`src/rtl/pwm_pkg.sv`:
```
// Shared constants and FSM encoding for the PWM generator/capture pair.
package pwm_pkg;

    localparam int unsigned PWM_WIDTH   = 3;
    localparam int unsigned PWM_PERIOD  = 2 ** PWM_WIDTH;
    localparam int unsigned PWM_TIMEOUT = 2 * PWM_PERIOD;

    typedef enum logic [1:0] {
        PWM_IDLE    = 2'd0,
        PWM_MEASURE = 2'd1,
        PWM_STUCK   = 2'd2
    } pwm_state_e;

endpackage

```
`src/rtl/pwm_in_sync.sv`:
```
// Two-flop synchronizer for the PWM input plus CE-gated rising-edge detector.
module pwm_in_sync (
    input  logic clk_i,
    input  logic clr_ni,
    input  logic ce_i,
    input  logic pwm_i,
    output logic level_o,
    output logic rise_o
);

    logic s1_q;
    logic s2_q;
    logic s3_q;

    // s1/s2 run every clock; s3 only advances on CE so edges are seen in CE-cycles.
    always_ff @(posedge clk_i) begin
        if (!clr_ni) begin
            s1_q <= 1'b0;
            s2_q <= 1'b0;
            s3_q <= 1'b0;
        end else begin
            s1_q <= pwm_i;
            s2_q <= s1_q;
            if (ce_i) begin
                s3_q <= s2_q;
            end
        end
    end

    assign level_o = s2_q;
    assign rise_o  = s2_q & ~s3_q & ce_i;

endmodule

```
`src/rtl/pwm_capture_3bit.sv`:
```
// PWM receiver: recovers the duty count per period and flags period errors and stuck inputs.
module pwm_capture_3bit
    import pwm_pkg::*;
#(
    parameter int unsigned WIDTH   = PWM_WIDTH,
    parameter int unsigned TIMEOUT = 2 ** (WIDTH + 1)
) (
    input  logic             Clock,
    input  logic             CLR_N,
    input  logic             CE,
    input  logic             PWM_IN,
    output logic [WIDTH:0]   DUTY,
    output logic             VALID,
    output logic             PERIOD_ERR,
    output logic             STUCK
);

    localparam int unsigned CW = WIDTH + 2;

    localparam logic [CW-1:0]  CNT_MAX   = '1;
    localparam logic [CW-1:0]  CNT_ONE   = CW'(1);
    localparam logic [CW-1:0]  PERIOD    = CW'(2 ** WIDTH);
    localparam logic [CW-1:0]  TO_LAST   = CW'(TIMEOUT - 1);
    localparam logic [WIDTH:0] DUTY_FULL = (WIDTH + 1)'(2 ** WIDTH);

    logic level;
    logic rise;

    pwm_in_sync u_sync (
        .clk_i   (Clock),
        .clr_ni  (CLR_N),
        .ce_i    (CE),
        .pwm_i   (PWM_IN),
        .level_o (level),
        .rise_o  (rise)
    );

    pwm_state_e     state_q, state_d;
    logic [CW-1:0]  per_q, per_d;
    logic [CW-1:0]  hi_q, hi_d;
    logic [WIDTH:0] duty_q, duty_d;
    logic           valid_q, valid_d;
    logic           perr_q, perr_d;
    logic           stuck_q, stuck_d;

    always_ff @(posedge Clock) begin
        if (!CLR_N) begin
            state_q <= PWM_IDLE;
            per_q   <= '0;
            hi_q    <= '0;
            duty_q  <= '0;
            valid_q <= 1'b0;
            perr_q  <= 1'b0;
            stuck_q <= 1'b0;
        end else begin
            state_q <= state_d;
            per_q   <= per_d;
            hi_q    <= hi_d;
            duty_q  <= duty_d;
            valid_q <= valid_d;
            perr_q  <= perr_d;
            stuck_q <= stuck_d;
        end
    end

    always_comb begin
        state_d = state_q;
        per_d   = per_q;
        hi_d    = hi_q;
        duty_d  = duty_q;
        valid_d = 1'b0;
        perr_d  = perr_q;
        stuck_d = stuck_q;

        if (CE) begin
            if (rise) begin
                per_d   = CNT_ONE;
                hi_d    = CNT_ONE;
                state_d = PWM_MEASURE;
                case (state_q)
                    PWM_MEASURE: begin
                        duty_d  = (hi_q > PERIOD) ? DUTY_FULL : hi_q[WIDTH:0];
                        perr_d  = (per_q != PERIOD);
                        valid_d = 1'b1;
                    end
                    PWM_STUCK: stuck_d = 1'b0;
                    default: ;
                endcase
            end else begin
                if (per_q != CNT_MAX) begin
                    per_d = per_q + CNT_ONE;
                end
                if (level && (hi_q != CNT_MAX)) begin
                    hi_d = hi_q + CNT_ONE;
                end
                // Report the stuck level once; further publishes wait for a fresh edge.
                if ((state_q != PWM_STUCK) && (per_q == TO_LAST)) begin
                    state_d = PWM_STUCK;
                    duty_d  = level ? DUTY_FULL : '0;
                    valid_d = 1'b1;
                    stuck_d = 1'b1;
                    perr_d  = 1'b0;
                end
            end
        end
    end

    assign DUTY       = duty_q;
    assign VALID      = valid_q;
    assign PERIOD_ERR = perr_q;
    assign STUCK      = stuck_q;

endmodule
```
`config.mk`:
```
export PLATFORM = ihp-sg13g2
export DESIGN_NAME = pwm_capture_3bit
export DESIGN_NICKNAME = d
export VERILOG_FILES = /design/src/rtl/pwm_pkg.sv /design/src/rtl/pwm_in_sync.sv /design/src/rtl/pwm_capture_3bit.sv
export SDC_FILE = /design/constraint.sdc
export NUM_CORES = 1
export LEC_CHECK = 0
export ABC_AREA = 1
export BUFFER_PORTS_ARGS = -buffer_cell sg13g2_buf_4
export CAP_MARGIN = 20
export CORE_AREA = 18 18 81 84
export DETAILED_ROUTE_END_ITERATION = 6
export DIE_AREA = 0 0 99 102
export MAX_ROUTING_LAYER = Metal4
export PLACE_DENSITY = 0.75
export SYNTH_ARGS = -nofsm -noshare
export SYNTH_HDL_FRONTEND = slang
export SYNTH_SLANG_ARGS = --single-unit
```
`constraint.sdc`:
```
create_clock -name Clock -period 1.1 [get_ports Clock]
set_input_delay 0.165 -clock Clock [delete_from_list [all_inputs] [get_ports Clock]]
set_output_delay 0.165 -clock Clock [all_outputs]
set_load 0.01 [all_outputs]
```
==> impl_summary.txt, run 1 <==
----------------------------------------------------
[Outcome]
  Result of the run ... finished, final reports clean

[Critical path]
  Crit. End Element ... flip-flop
  Worst reg2reg path depth ... 7
  Data required time of the critical path ... 1170 ps
  CP Class ... reg2reg
  Worst reg2reg endpoint ... DUTY[2]
  Nature of the critical path startpoint ... flip-flop
  Worst reg2reg path startpoint ... per_q[0]
  Worst-path maximum fanout ... 5
  Worst Path Arrival ... roughly 1100 ps
  R2R setup slack ... around 84 ps

[STA]
  Minimum clock period ... ~1000 ps
  Final number of max-transition violations ... 0
  Worst-margin pin slew ... 198 ps
  FMAX ... 984 MHz
  Pins over their fanout limit ... 0
  Setup skew after layout ... approximately 13 ps
  Summed negative setup slack over all endpoints ... 0 ps
  Number of failing setup endpoints in the final timing report ... 0
  Final worst path period share ... approximately 92%
  Final number of hold-violating endpoints ... 0
  Worst-case headroom to the max-slew limit ... 92.1%

[Detailed routing]
  Wl on Metal2 ... 1620 µm
  Initial DRC count ... 66
  Wire length on Metal4 ... 205 µm
  Final WL ... around 3200 µm
  Metal3 WL ... 1390 µm
  Via count ... 1000
  Number of detailed-routing iterations run before antenna repair ... 4
  Average wire per standard cell ... 17.1 µm
  Antenna-violating nets left ... 0
  Remaining DRCs ... 0
  DR vias/cell ... 5.32

[Placed design]
  Routability-driven placement congestion ratio ... between 0.5 and 0.6
  Post-place instance area ... 2390 µm²
  Detailed placer's ending HPWL ... between 2000 and 3000 µm
  Placed cell count ... 178
  Number of buffers added on ports ... 10

[Floorplanning]
  Floorplan die width ... 99 µm
  Tapcells inserted ... 0
  Site Rows ... 17
  I/O pin count ... 11
  Core region area ... 4010 µm²
  Floorplan die area ... roughly 10000 µm²
  Initial core utilization ... between 50% and 60%
  Die Y ... slightly above 100 µm

[Synthesis]
  Number of warnings issued by yosys ... 1
  Proportion of netlist area held by the largest area contributor ... around 51%
  Top cell type by total area after synthesis ... sg13g2_dfrbpq_1
  Avg Synthesized Cell Area ... ~15 µm²
  Top cells by count, synth ... sg13g2_nand2_1 (23), sg13g2_dfrbpq_1 (22), sg13g2_inv_1 (20), sg13g2_a21oi_1 (17), sg13g2_nor2_1 (14)
  Post-synthesis instance total ... 143
  Sequential area share after synthesis ... 51.4%
  Top cells by area in the synthesized netlist ... sg13g2_dfrbpq_1 (51%), sg13g2_nand2_1 (8.0%), sg13g2_a21oi_1 (7.4%)
  Flip-flop and latch count after synthesis ... 22
  Post-synth design cell area ... 2100 µm²
  Netlist cell types ... 18
  Cell with the most instances after synthesis ... sg13g2_nand2_1
  Top_reg_cell synth ... sg13g2_dfrbpq_1

[Power]
  Peak VDD IR ... 4.04 mV
  Final total power ... 1.44 mW
  Cell-internal power ... about 1.2 mW
  Power Density ... 581 nW/µm²
  Switching share of power ... between 15 and 20%
  Part of the power in combinational logic ... 5.1%
  Static leakage power ... 107 nW
  Net Switching ... 225 µW
  Power share of the clock group ... 18.6%
  Part of the total power dissipated in sequential elements ... 76.3%

[Clock network]
  Clock Sinks ... 22
  Clock transition at path regs ... 70 ps
  CTS buffer count ... 5
  Hold buffers post-CTS ... 0
  Longest Clk Path Bufs ... 2
  Clock latency on the worst-skew pair ... 200 ps
  Buffer cell driving the clock tree root ... sg13g2_buf_2
  CTS HTree Levels ... 2
  CTS tree ... done

[Global routing]
  Pin count of the biggest net entering global routing ... 9
  Initial antenna violation count ... 0
  GR Overflow Total ... 0
  Wire length of the first global-routing pass ... 5640 µm
  GR Util All Layers ... 6.93%
  Via count of the first global-routing pass ... 1025

[Cells and area]
  Filler cell count in the final layout ... around 210
  Final Net Count ... 192
  Antenna Cells ... 0
  Fraction of final layout cells sized beyond drive strength 1 ... 16.0%
  Growth of design area from synthesis to finish ... 18.4%
  Finished Layout Cells ... between 150 and 200
  Final Instance Area ... 2480 µm²

[Min path]
  Hold-critical path endpoint ... u_sync.s1_q
  Number of cells traversed by the worst hold path ... 3
  Start point of the worst min-delay path ... PWM_IN
  Hold crit path type ... in2reg

[Job]
  Maxcap violations ... 0

----------------------------------------------------
-- sequential cells by signal (all words and copies together), names as in the netlist --
signal          flops
hi_q                5
per_q               5
DUTY                4
state_q             2
PERIOD_ERR          1
STUCK               1
VALID               1
u_sync.level_o      1
u_sync.s1_q         1
u_sync.s3_q         1
-- kinds of logic (layout without fill, tap and decap cells) --
logic type	Yosys count	after routing	synth area share [%]
AOI/OAI and AO/OA	21	21	9.09
buffers and inverters	25	49	8.66
DFF	22	22	51.4
other	1	22	0.346
and+or+nand+nor	74	74	30.5
-- worst max-delay path, stage by stage (launching register included) --
cell and delay (ps):
sg13g2_dfrbpq_2 220, sg13g2_nand2_2 80, sg13g2_nor3_2 160, sg13g2_nand3_1 170
sg13g2_nand2_2 70, sg13g2_nand2_2 60, sg13g2_nand2b_1 50, sg13g2_nor2b_1 90
-- worst max path at each step --
stage / start / endpoint / slack [ps] / cells past startpoint
floorplan: per_q[0] / DUTY[0] / 190 / 6
global placement: CE / DUTY[2] / 100 / 8
detailed placement: hi_q[0] / hi_q[2] / 80 / 7
CTS: hi_q[0] / hi_q[2] / 50 / 8
global route: per_q[0] / DUTY[3] / -2 / 7
finish: per_q[0] / DUTY[2] / 80 / 7
-- per-stage QoR --
step / setup WS, ps / hold WS (ps) / util [%]
5_1_grt: -1.59 / 99.4 / 61.9
3_5_place_dp: 79.1 / 252 / 59.6
2_1_floorplan: 193 / 241 / -
3_3_place_gp: 98.5 / 252 / 59.6
4_1_cts: 47.1 / 111 / 61.0
6_report: 83.9 / 113 / 61.9
-- timing repair --
action / CTS / global route
setup buffers: 0 / 3
resized for setup: 0 / 6
setup endpoints to repair: 0 / 6
-- layout by cell type (no fill, tap or decap) --
cell	Yosys	final
sg13g2_a21oi_1	17	17
sg13g2_buf_1	2	10
sg13g2_buf_2	0	6
sg13g2_buf_4	0	10
sg13g2_dfrbpq_1	22	19
sg13g2_dfrbpq_2	0	3
sg13g2_inv_1	20	22
sg13g2_inv_4	1	1
sg13g2_nand2_1	23	21
sg13g2_nand2_2	5	7
sg13g2_nand2b_1	4	4
sg13g2_nand3_1	13	13
sg13g2_nand4_1	5	5
sg13g2_nor2_1	14	14
sg13g2_nor2_2	1	1
sg13g2_nor2b_1	4	4
sg13g2_nor3_1	3	3
sg13g2_nor3_2	2	2
sg13g2_o21ai_1	4	4
sg13g2_tiehi	1	22
-- power groups by stage --
stage | Combinational, mW | Clock (mW) | Sequential, mW
6_report | 0.0736 | 0.269 | 1.10
3_5_place_dp | 0.0690 | 0 | 1.12
5_1_grt | 0.0843 | 0.311 | 1.10
2_1_floorplan | 0.0520 | 0 | 1.12
3_3_place_gp | 0.0679 | 0 | 1.12
4_1_cts | 0.0696 | 0.275 | 1.10
-- final cells by class --
cell class                 instances  area (µm²)  share of cell area, %
sequential                        22        1080                   43.6
multi-input combinational         95         836                   33.7
timing repair buffer              21         227                   9.14
tie                               22         160                   6.43
inverter                          21         120                   4.82
clock buffer                       5        45.4                   1.83
clock inverter                     2        10.9                  0.439
-- routing by layer --
| layer | vias up | track usage [%] | share of wire, % |
|---|---|---|---|
| Metal4 | 0 | 0 | 6.4 |
| Metal1 | 544 | - | - |
| Metal3 | 38 | 7.88 | 43 |
| Metal5 | - | - | 0 |
| Metal2 | 418 | 12.6 | 50 |
(Power assumes the default switching activity.)
==> inputs of run 2 (changes only) <==
--- a/config.mk
+++ b/config.mk
@@ -5,14 +5,13 @@
 export SDC_FILE = /design/constraint.sdc
 export NUM_CORES = 1
 export LEC_CHECK = 0
-export ABC_AREA = 1
 export BUFFER_PORTS_ARGS = -buffer_cell sg13g2_buf_4
 export CAP_MARGIN = 20
 export CORE_AREA = 18 18 81 84
 export DETAILED_ROUTE_END_ITERATION = 6
 export DIE_AREA = 0 0 99 102
 export MAX_ROUTING_LAYER = Metal4
-export PLACE_DENSITY = 0.75
+export PLACE_DENSITY = 0.71
 export SYNTH_ARGS = -nofsm -noshare
 export SYNTH_HDL_FRONTEND = slang
 export SYNTH_SLANG_ARGS = --single-unit
==> impl_summary.txt, run 2 <==
----------------------------------------------------
[Outcome]
  Result of the run ... finished, final reports clean

[Power]
  Net Switching ... 193 µW
  Cell-internal power ... 1.20 mW
  Peak VDD IR ... roughly 6.3 mV
  Part of the power in combinational logic ... 3.4%
  Part of the total power dissipated in sequential elements ... 78.6%
  Switching share of power ... 13.9%
  Static leakage power ... 113 nW
  Power Density ... 593 nW/µm²
  Power share of the clock group ... 18.1%

[Clock network]
  Clock Sinks ... 22
  CTS buffer count ... 5
  Post-cts sizing count ... 0
  Buffer cell driving the clock tree root ... sg13g2_buf_2
  CTS tree ... done
  CTS HTree Levels ... 2
  Clock transition at path regs ... 60 ps
  Longest Clk Path Bufs ... 2
  Clock latency on the worst-skew pair ... 190 ps

[Floorplanning]
  Die Y ... a little over 100 µm
  Tapcells inserted ... 0
  Floorplan die width ... between 90 and 100 µm
  Site Rows ... 17
  Floorplan die area ... 10100 µm²
  Initial core utilization ... between 40% and 50%
  I/O pin count ... 11
  Core region area ... 4010 µm²

[STA]
  Pins over their fanout limit ... 0
  Final number of hold-violating endpoints ... 0
  FMAX ... approximately 990 MHz
  Number of failing setup endpoints in the final timing report ... 0
  Final number of max-transition violations ... 0
  Final worst path period share ... 91.5%
  Final worst hold slack ... between 100 and 150 ps
  Minimum clock period ... 1010 ps
  Worst-case headroom to the max-slew limit ... 89.6%
  Setup skew after layout ... 4.65 ps
  Worst-margin pin slew ... 260 ps
  Summed negative setup slack over all endpoints ... 0 ps
  Unrepaired setup endpoints after global routing ... false

[Cells and area]
  Fraction of final layout cells sized beyond drive strength 1 ... 10.2%
  Finished Layout Cells ... 157
  Final Net Count ... 161
  Growth of design area from synthesis to finish ... 19.7%
  Final Instance Area ... between 2000 and 2500 µm²
  Top library cells by usage in the layout, fill and taps aside ... sg13g2_dfrbpq_1 (22), sg13g2_tiehi (22), sg13g2_nor2_1 (12), sg13g2_and2_1 (12)
  Antenna Cells ... 0

[Global routing]
  Initial antenna violation count ... 0
  Via count of the first global-routing pass ... 804
  GR Util All Layers ... 5.80%
  GR Overflow Total ... 0
  Wire length of the first global-routing pass ... 4560 µm
  Pin count of the biggest net entering global routing ... 9

[Synthesis]
  Number of warnings issued by yosys ... 1
  Post-synthesis instance total ... roughly 110
  Avg Synthesized Cell Area ... 17.2 µm²
  Post-synth design cell area ... 1960 µm²
  Netlist cell types ... 24
  Flip-flop and latch count after synthesis ... 22
  Top cell type by total area after synthesis ... sg13g2_dfrbpq_1
  Cell with the most instances after synthesis ... sg13g2_dfrbpq_1
  Top_reg_cell synth ... sg13g2_dfrbpq_1
  Top cells by area in the synthesized netlist ... sg13g2_dfrbpq_1 (55%), sg13g2_and2_1 (5.5%), sg13g2_mux2_1 (4.6%)
  Sequential area share after synthesis ... 54.9%
  Proportion of netlist area held by the largest area contributor ... 54.9%
  Top cells by count, synth ... sg13g2_dfrbpq_1 (22), sg13g2_and2_1 (12), sg13g2_nor2_1 (12), sg13g2_o21ai_1 (10), sg13g2_a21oi_1 (9)

[Placed design]
  Number of buffers added on ports ... 10
  Placed cell count ... 149
  Post-place instance area ... between 2000 and 2500 µm²
  Routability-driven placement congestion ratio ... 0.554
  Detailed placer's ending HPWL ... between 2000 and 2500 µm

[Min path]
  Hold crit path type ... in2reg
  Number of cells traversed by the worst hold path ... 2

[Detailed routing]
  Final WL ... ~2800 µm
  Number of detailed-routing iterations run before antenna repair ... 4
  Average wire per standard cell ... between 15 and 20 µm
  Via count ... 838
  Antenna-violating nets left ... 0
  Initial DRC count ... 32
  DR vias/cell ... 5.34
  Remaining DRCs ... 0

[Critical path]
  Crit. End Element ... flip-flop
  Worst-path maximum fanout ... 6
  Worst Path Arrival ... 1080 ps
  Data required time of the critical path ... 1180 ps
  Nature of the critical path startpoint ... flip-flop
  Worst reg2reg path depth ... 4
  CP Class ... reg2reg

[Job]
  Maxcap violations ... 0

----------------------------------------------------
-- run 2: power by group through the flow --
| stage | clock (mW) | combinational [mW] | sequential [mW] |
|---|---|---|---|
| finish | 0.251 | 0.0468 | 1.09 |
| global route | 0.310 | 0.0525 | 1.09 |
| CTS | 0.268 | 0.0457 | 1.09 |
| detailed placement | 0 | 0.0456 | 1.11 |
| global placement | 0 | 0.0449 | 1.11 |
| floorplan | 0 | 0.0275 | 1.11 |
-- run 2: area by class of cell --
| class | instances | area, µm² |
|---|---|---|
| fillers | 224 | 1660 |
| multi-input cells | 83 | 826 |
| inverters | 5 | 27.2 |
| flip-flops and latches | 22 | 1080 |
| clock inverters | 2 | 10.9 |
| tie cells | 22 | 160 |
| repair buffers | 18 | 203 |
| clock buffers | 5 | 45.4 |
-- run 2: final timing paths --
| path | startpoint | end | slack, ps |
|---|---|---|---|
| worst max-delay path | u_sync.s3_q | DUTY[0] | 90 |
| worst min-delay path | PWM_IN | u_sync.s1_q | 120 |
| worst max register to register | u_sync.s3_q | DUTY[0] | 90 |
| worst min register to register | u_sync.s1_q | u_sync.level_o | 270 |
-- run 2: kinds of logic (layout without fill, tap and decap cells) --
group	count (synthesis)	after routing	share of synthesized area, %
AND/OR/NAND/NOR	57	57	27.2
other	1	22	0.370
multiplexers	5	5	4.62
flip-flops	22	22	54.9
XOR/XNOR	1	1	0.739
buffers and inverters	8	30	2.68
AO/OA/AOI/OAI	20	20	9.52
-- run 2: critical path, stage by stage (launching register included) --
cell and delay [ps]:
sg13g2_dfrbpq_1 220, sg13g2_nand3b_1 170, sg13g2_or3_1 170, sg13g2_a21oi_2 150
sg13g2_mux2_1 190
-- run 2: per-stage QoR --
| step | setup slack [ps] | total power, mW | utilization [%] |
|---|---|---|---|
| final | 93.1 | 1.39 | 58.6 |
| after detailed placement | 35.3 | 1.16 | 57.0 |
| after global routing | 9.24 | 1.45 | 58.6 |
| after CTS | 68.7 | 1.41 | 58.4 |
| after global placement | 71.9 | 1.16 | 57.0 |
| after floorplan | 130 | 1.14 | - |
-- run 2: routing by layer --
layer   up-vias  wire (µm)  global-route usage, %
Metal1      475          -                      -
Metal2      355       1510                   10.7
Metal3        8       1260                   6.50
Metal4        0         33                      0
Metal5        -          0                      -
-- run 2: timing repair --
| item | 4_1_cts | 5_1_grt |
|---|---|---|
| setup buffers | 0 | 1 |
| endpoints found under the setup margin | 0 | 2 |
| hold buffers | 0 | 0 |
==> inputs of run 3 (changes only) <==
--- a/config.mk
+++ b/config.mk
@@ -12,6 +12,7 @@
 export DIE_AREA = 0 0 99 102
 export MAX_ROUTING_LAYER = Metal4
 export PLACE_DENSITY = 0.71
+export RECOVER_POWER = 25
 export SYNTH_ARGS = -nofsm -noshare
 export SYNTH_HDL_FRONTEND = slang
 export SYNTH_SLANG_ARGS = --single-unit
==> impl_summary.txt, run 3 (synthesized netlist as in run 2, its figures left out) <==
----------------------------------------------------
[Min path]
  Hold crit path type ... in2reg

[STA]
  Worst-case headroom to the max-slew limit ... 89.4%
  Unrepaired setup endpoints after global routing ... false
  Final worst path period share ... 91.5%
  Final number of max-transition violations ... 0
  Worst-margin pin slew ... around 270 ps
  Summed negative setup slack over all endpoints ... 0 ps
  FMAX ... 993 MHz
  Worst setup margin ... ~93 ps
  Pins over their fanout limit ... 0
  Setup skew after layout ... 4.65 ps
  Minimum clock period ... 1010 ps
  Final number of hold-violating endpoints ... 0
  Number of failing setup endpoints in the final timing report ... 0

[Placed design]
  Detailed placer's ending HPWL ... approximately 2200 µm
  Worst slack at placement ... about 35 ps
  Routability-driven placement congestion ratio ... 0.554
  Placed cell count ... 149
  Number of buffers added on ports ... 10

[Global routing]
  Wire length of the first global-routing pass ... 4560 µm
  Initial antenna violation count ... 0
  GR Util All Layers ... 5.80%
  Via count of the first global-routing pass ... roughly 800
  Pin count of the biggest net entering global routing ... 9
  GR Overflow Total ... 0

[Clock network]
  Clock latency on the worst-skew pair ... 190 ps
  Clock transition at path regs ... 60 ps
  Longest Clk Path Bufs ... 2
  Count of buffers added by post-CTS timing repair for setup ... 0
  CTS tree ... done
  CTS buffer count ... 5
  Hold buffers post-CTS ... 0
  Buffer cell driving the clock tree root ... sg13g2_buf_2
  Clock Sinks ... 22
  Post-cts sizing count ... 0
  CTS HTree Levels ... 2

[Detailed routing]
  Average wire per standard cell ... roughly 18 µm
  Remaining DRCs ... 0
  Metal3 WL ... 1250 µm
  Number of detailed-routing iterations run before antenna repair ... 4
  Wl on Metal2 ... around 1500 µm
  Initial DRC count ... 31
  Antenna-violating nets left ... 0
  Final WL ... 2790 µm
  Wire length on Metal4 ... 28 µm
  Via count ... 839
  DR vias/cell ... around 5.3

[Floorplanning]
  Floorplan die area ... 10100 µm²
  Floorplan die width ... 99 µm
  Die Y ... just over 100 µm
  Core region area ... 4010 µm²
  Site Rows ... 17
  Tapcells inserted ... 0
  I/O pin count ... 11
  Initial core utilization ... 49.0%

[Critical path]
  Worst-path maximum fanout ... 6
  Longest individual stage delay on the worst path ... about 260 ps
  WP buf/inv ... 0
  Crit. End Element ... flip-flop
  Series of cell instances along the critical path ... nand2b_1 > nand3b_1 > a21oi_2 > mux2_1
  Max stage delay cell, worst path ... sg13g2_dfrbpq_1
  Worst Path Arrival ... about 1100 ps
  CP Class ... reg2reg
  Data required time of the critical path ... 1180 ps
  Nature of the critical path startpoint ... flip-flop
  Critical path's top delay family ... simple AND/OR/NAND/NOR gates

[Cells and area]
  Top library cells by usage in the layout, fill and taps aside ... sg13g2_dfrbpq_1 (22), sg13g2_tiehi (22), sg13g2_nor2_1 (12), sg13g2_and2_1 (12)
  Finished Layout Cells ... around 160
  Antenna Cells ... 0
  Final Util ... 58.2%
  Fraction of final layout cells sized beyond drive strength 1 ... under 10%
  Register area ... 1080 µm²
  Total area of multi-input combinational cells ... 826 µm²
  Final Net Count ... between 150 and 200
  Growth of design area from synthesis to finish ... 18.9%
  Filler cell count in the final layout ... between 200 and 250

[Job]
  Maxcap violations ... 0

[Outcome]
  Result of the run ... finished, final reports clean

[Power]
  Power Density ... between 500 and 600 nW/µm²
  Peak VDD IR ... 6.32 mV
  Static leakage power ... approximately 110 nW

----------------------------------------------------
==> run 3: layer usage <==
metal | GRT usage, % | vias to the layer above | share of wire, %
Metal1 | - | 475 | -
Metal3 | 6.50 | 6 | 45
Metal5 | - | - | 0
Metal2 | 10.7 | 358 | 54
Metal4 | 0 | 0 | 1.0
==> run 3: worst paths after layout <==
path | startpoint | endpoint | slack, ps | depth (start not counted)
worst max register to register | per_q[3] | DUTY[0] | 90 | 4
worst min-delay path | PWM_IN | u_sync.s1_q | 120 | 2
worst min register to register | u_sync.s1_q | u_sync.level_o | 270 | 1
worst max-delay path | per_q[3] | DUTY[0] | 90 | 4
==> run 3: worst register-to-register path: cells and delay by family (launching register included) <==
kind,cells,stage delay [ps]
AOI/OAI and AO/OA,1,170
DFF,1,260
muxes,1,190
and+or+nand+nor,2,280
==> run 3: stage by stage <==
| stage | total power [mW] | instance area (µm²) | hold WS (ps) |
|---|---|---|---|
| final | 1.39 | 2340 | 117 |
| after floorplan | 1.14 | 2120 | 237 |
| after detailed placement | 1.16 | 2290 | 257 |
| after global placement | 1.16 | 2290 | 252 |
| after global routing | 1.45 | 2340 | 76.3 |
| after CTS | 1.41 | 2340 | 105 |
==> run 3: power by group <==
group          internal [mW]  total [mW]  switching [mW]
Sequential              1.09        1.09         0.00609
Clock                 0.0961       0.252           0.156
Combinational         0.0139      0.0455          0.0316
==> run 3: cell type report <==
type | count | share of cell area, %
clock buffer | 5 | 1.94
clock inverter | 2 | 0.466
timing repair buffer | 18 | 8.08
multi-input combinational | 83 | 35.4
sequential | 22 | 46.2
inverter | 5 | 1.17
tie | 22 | 6.84
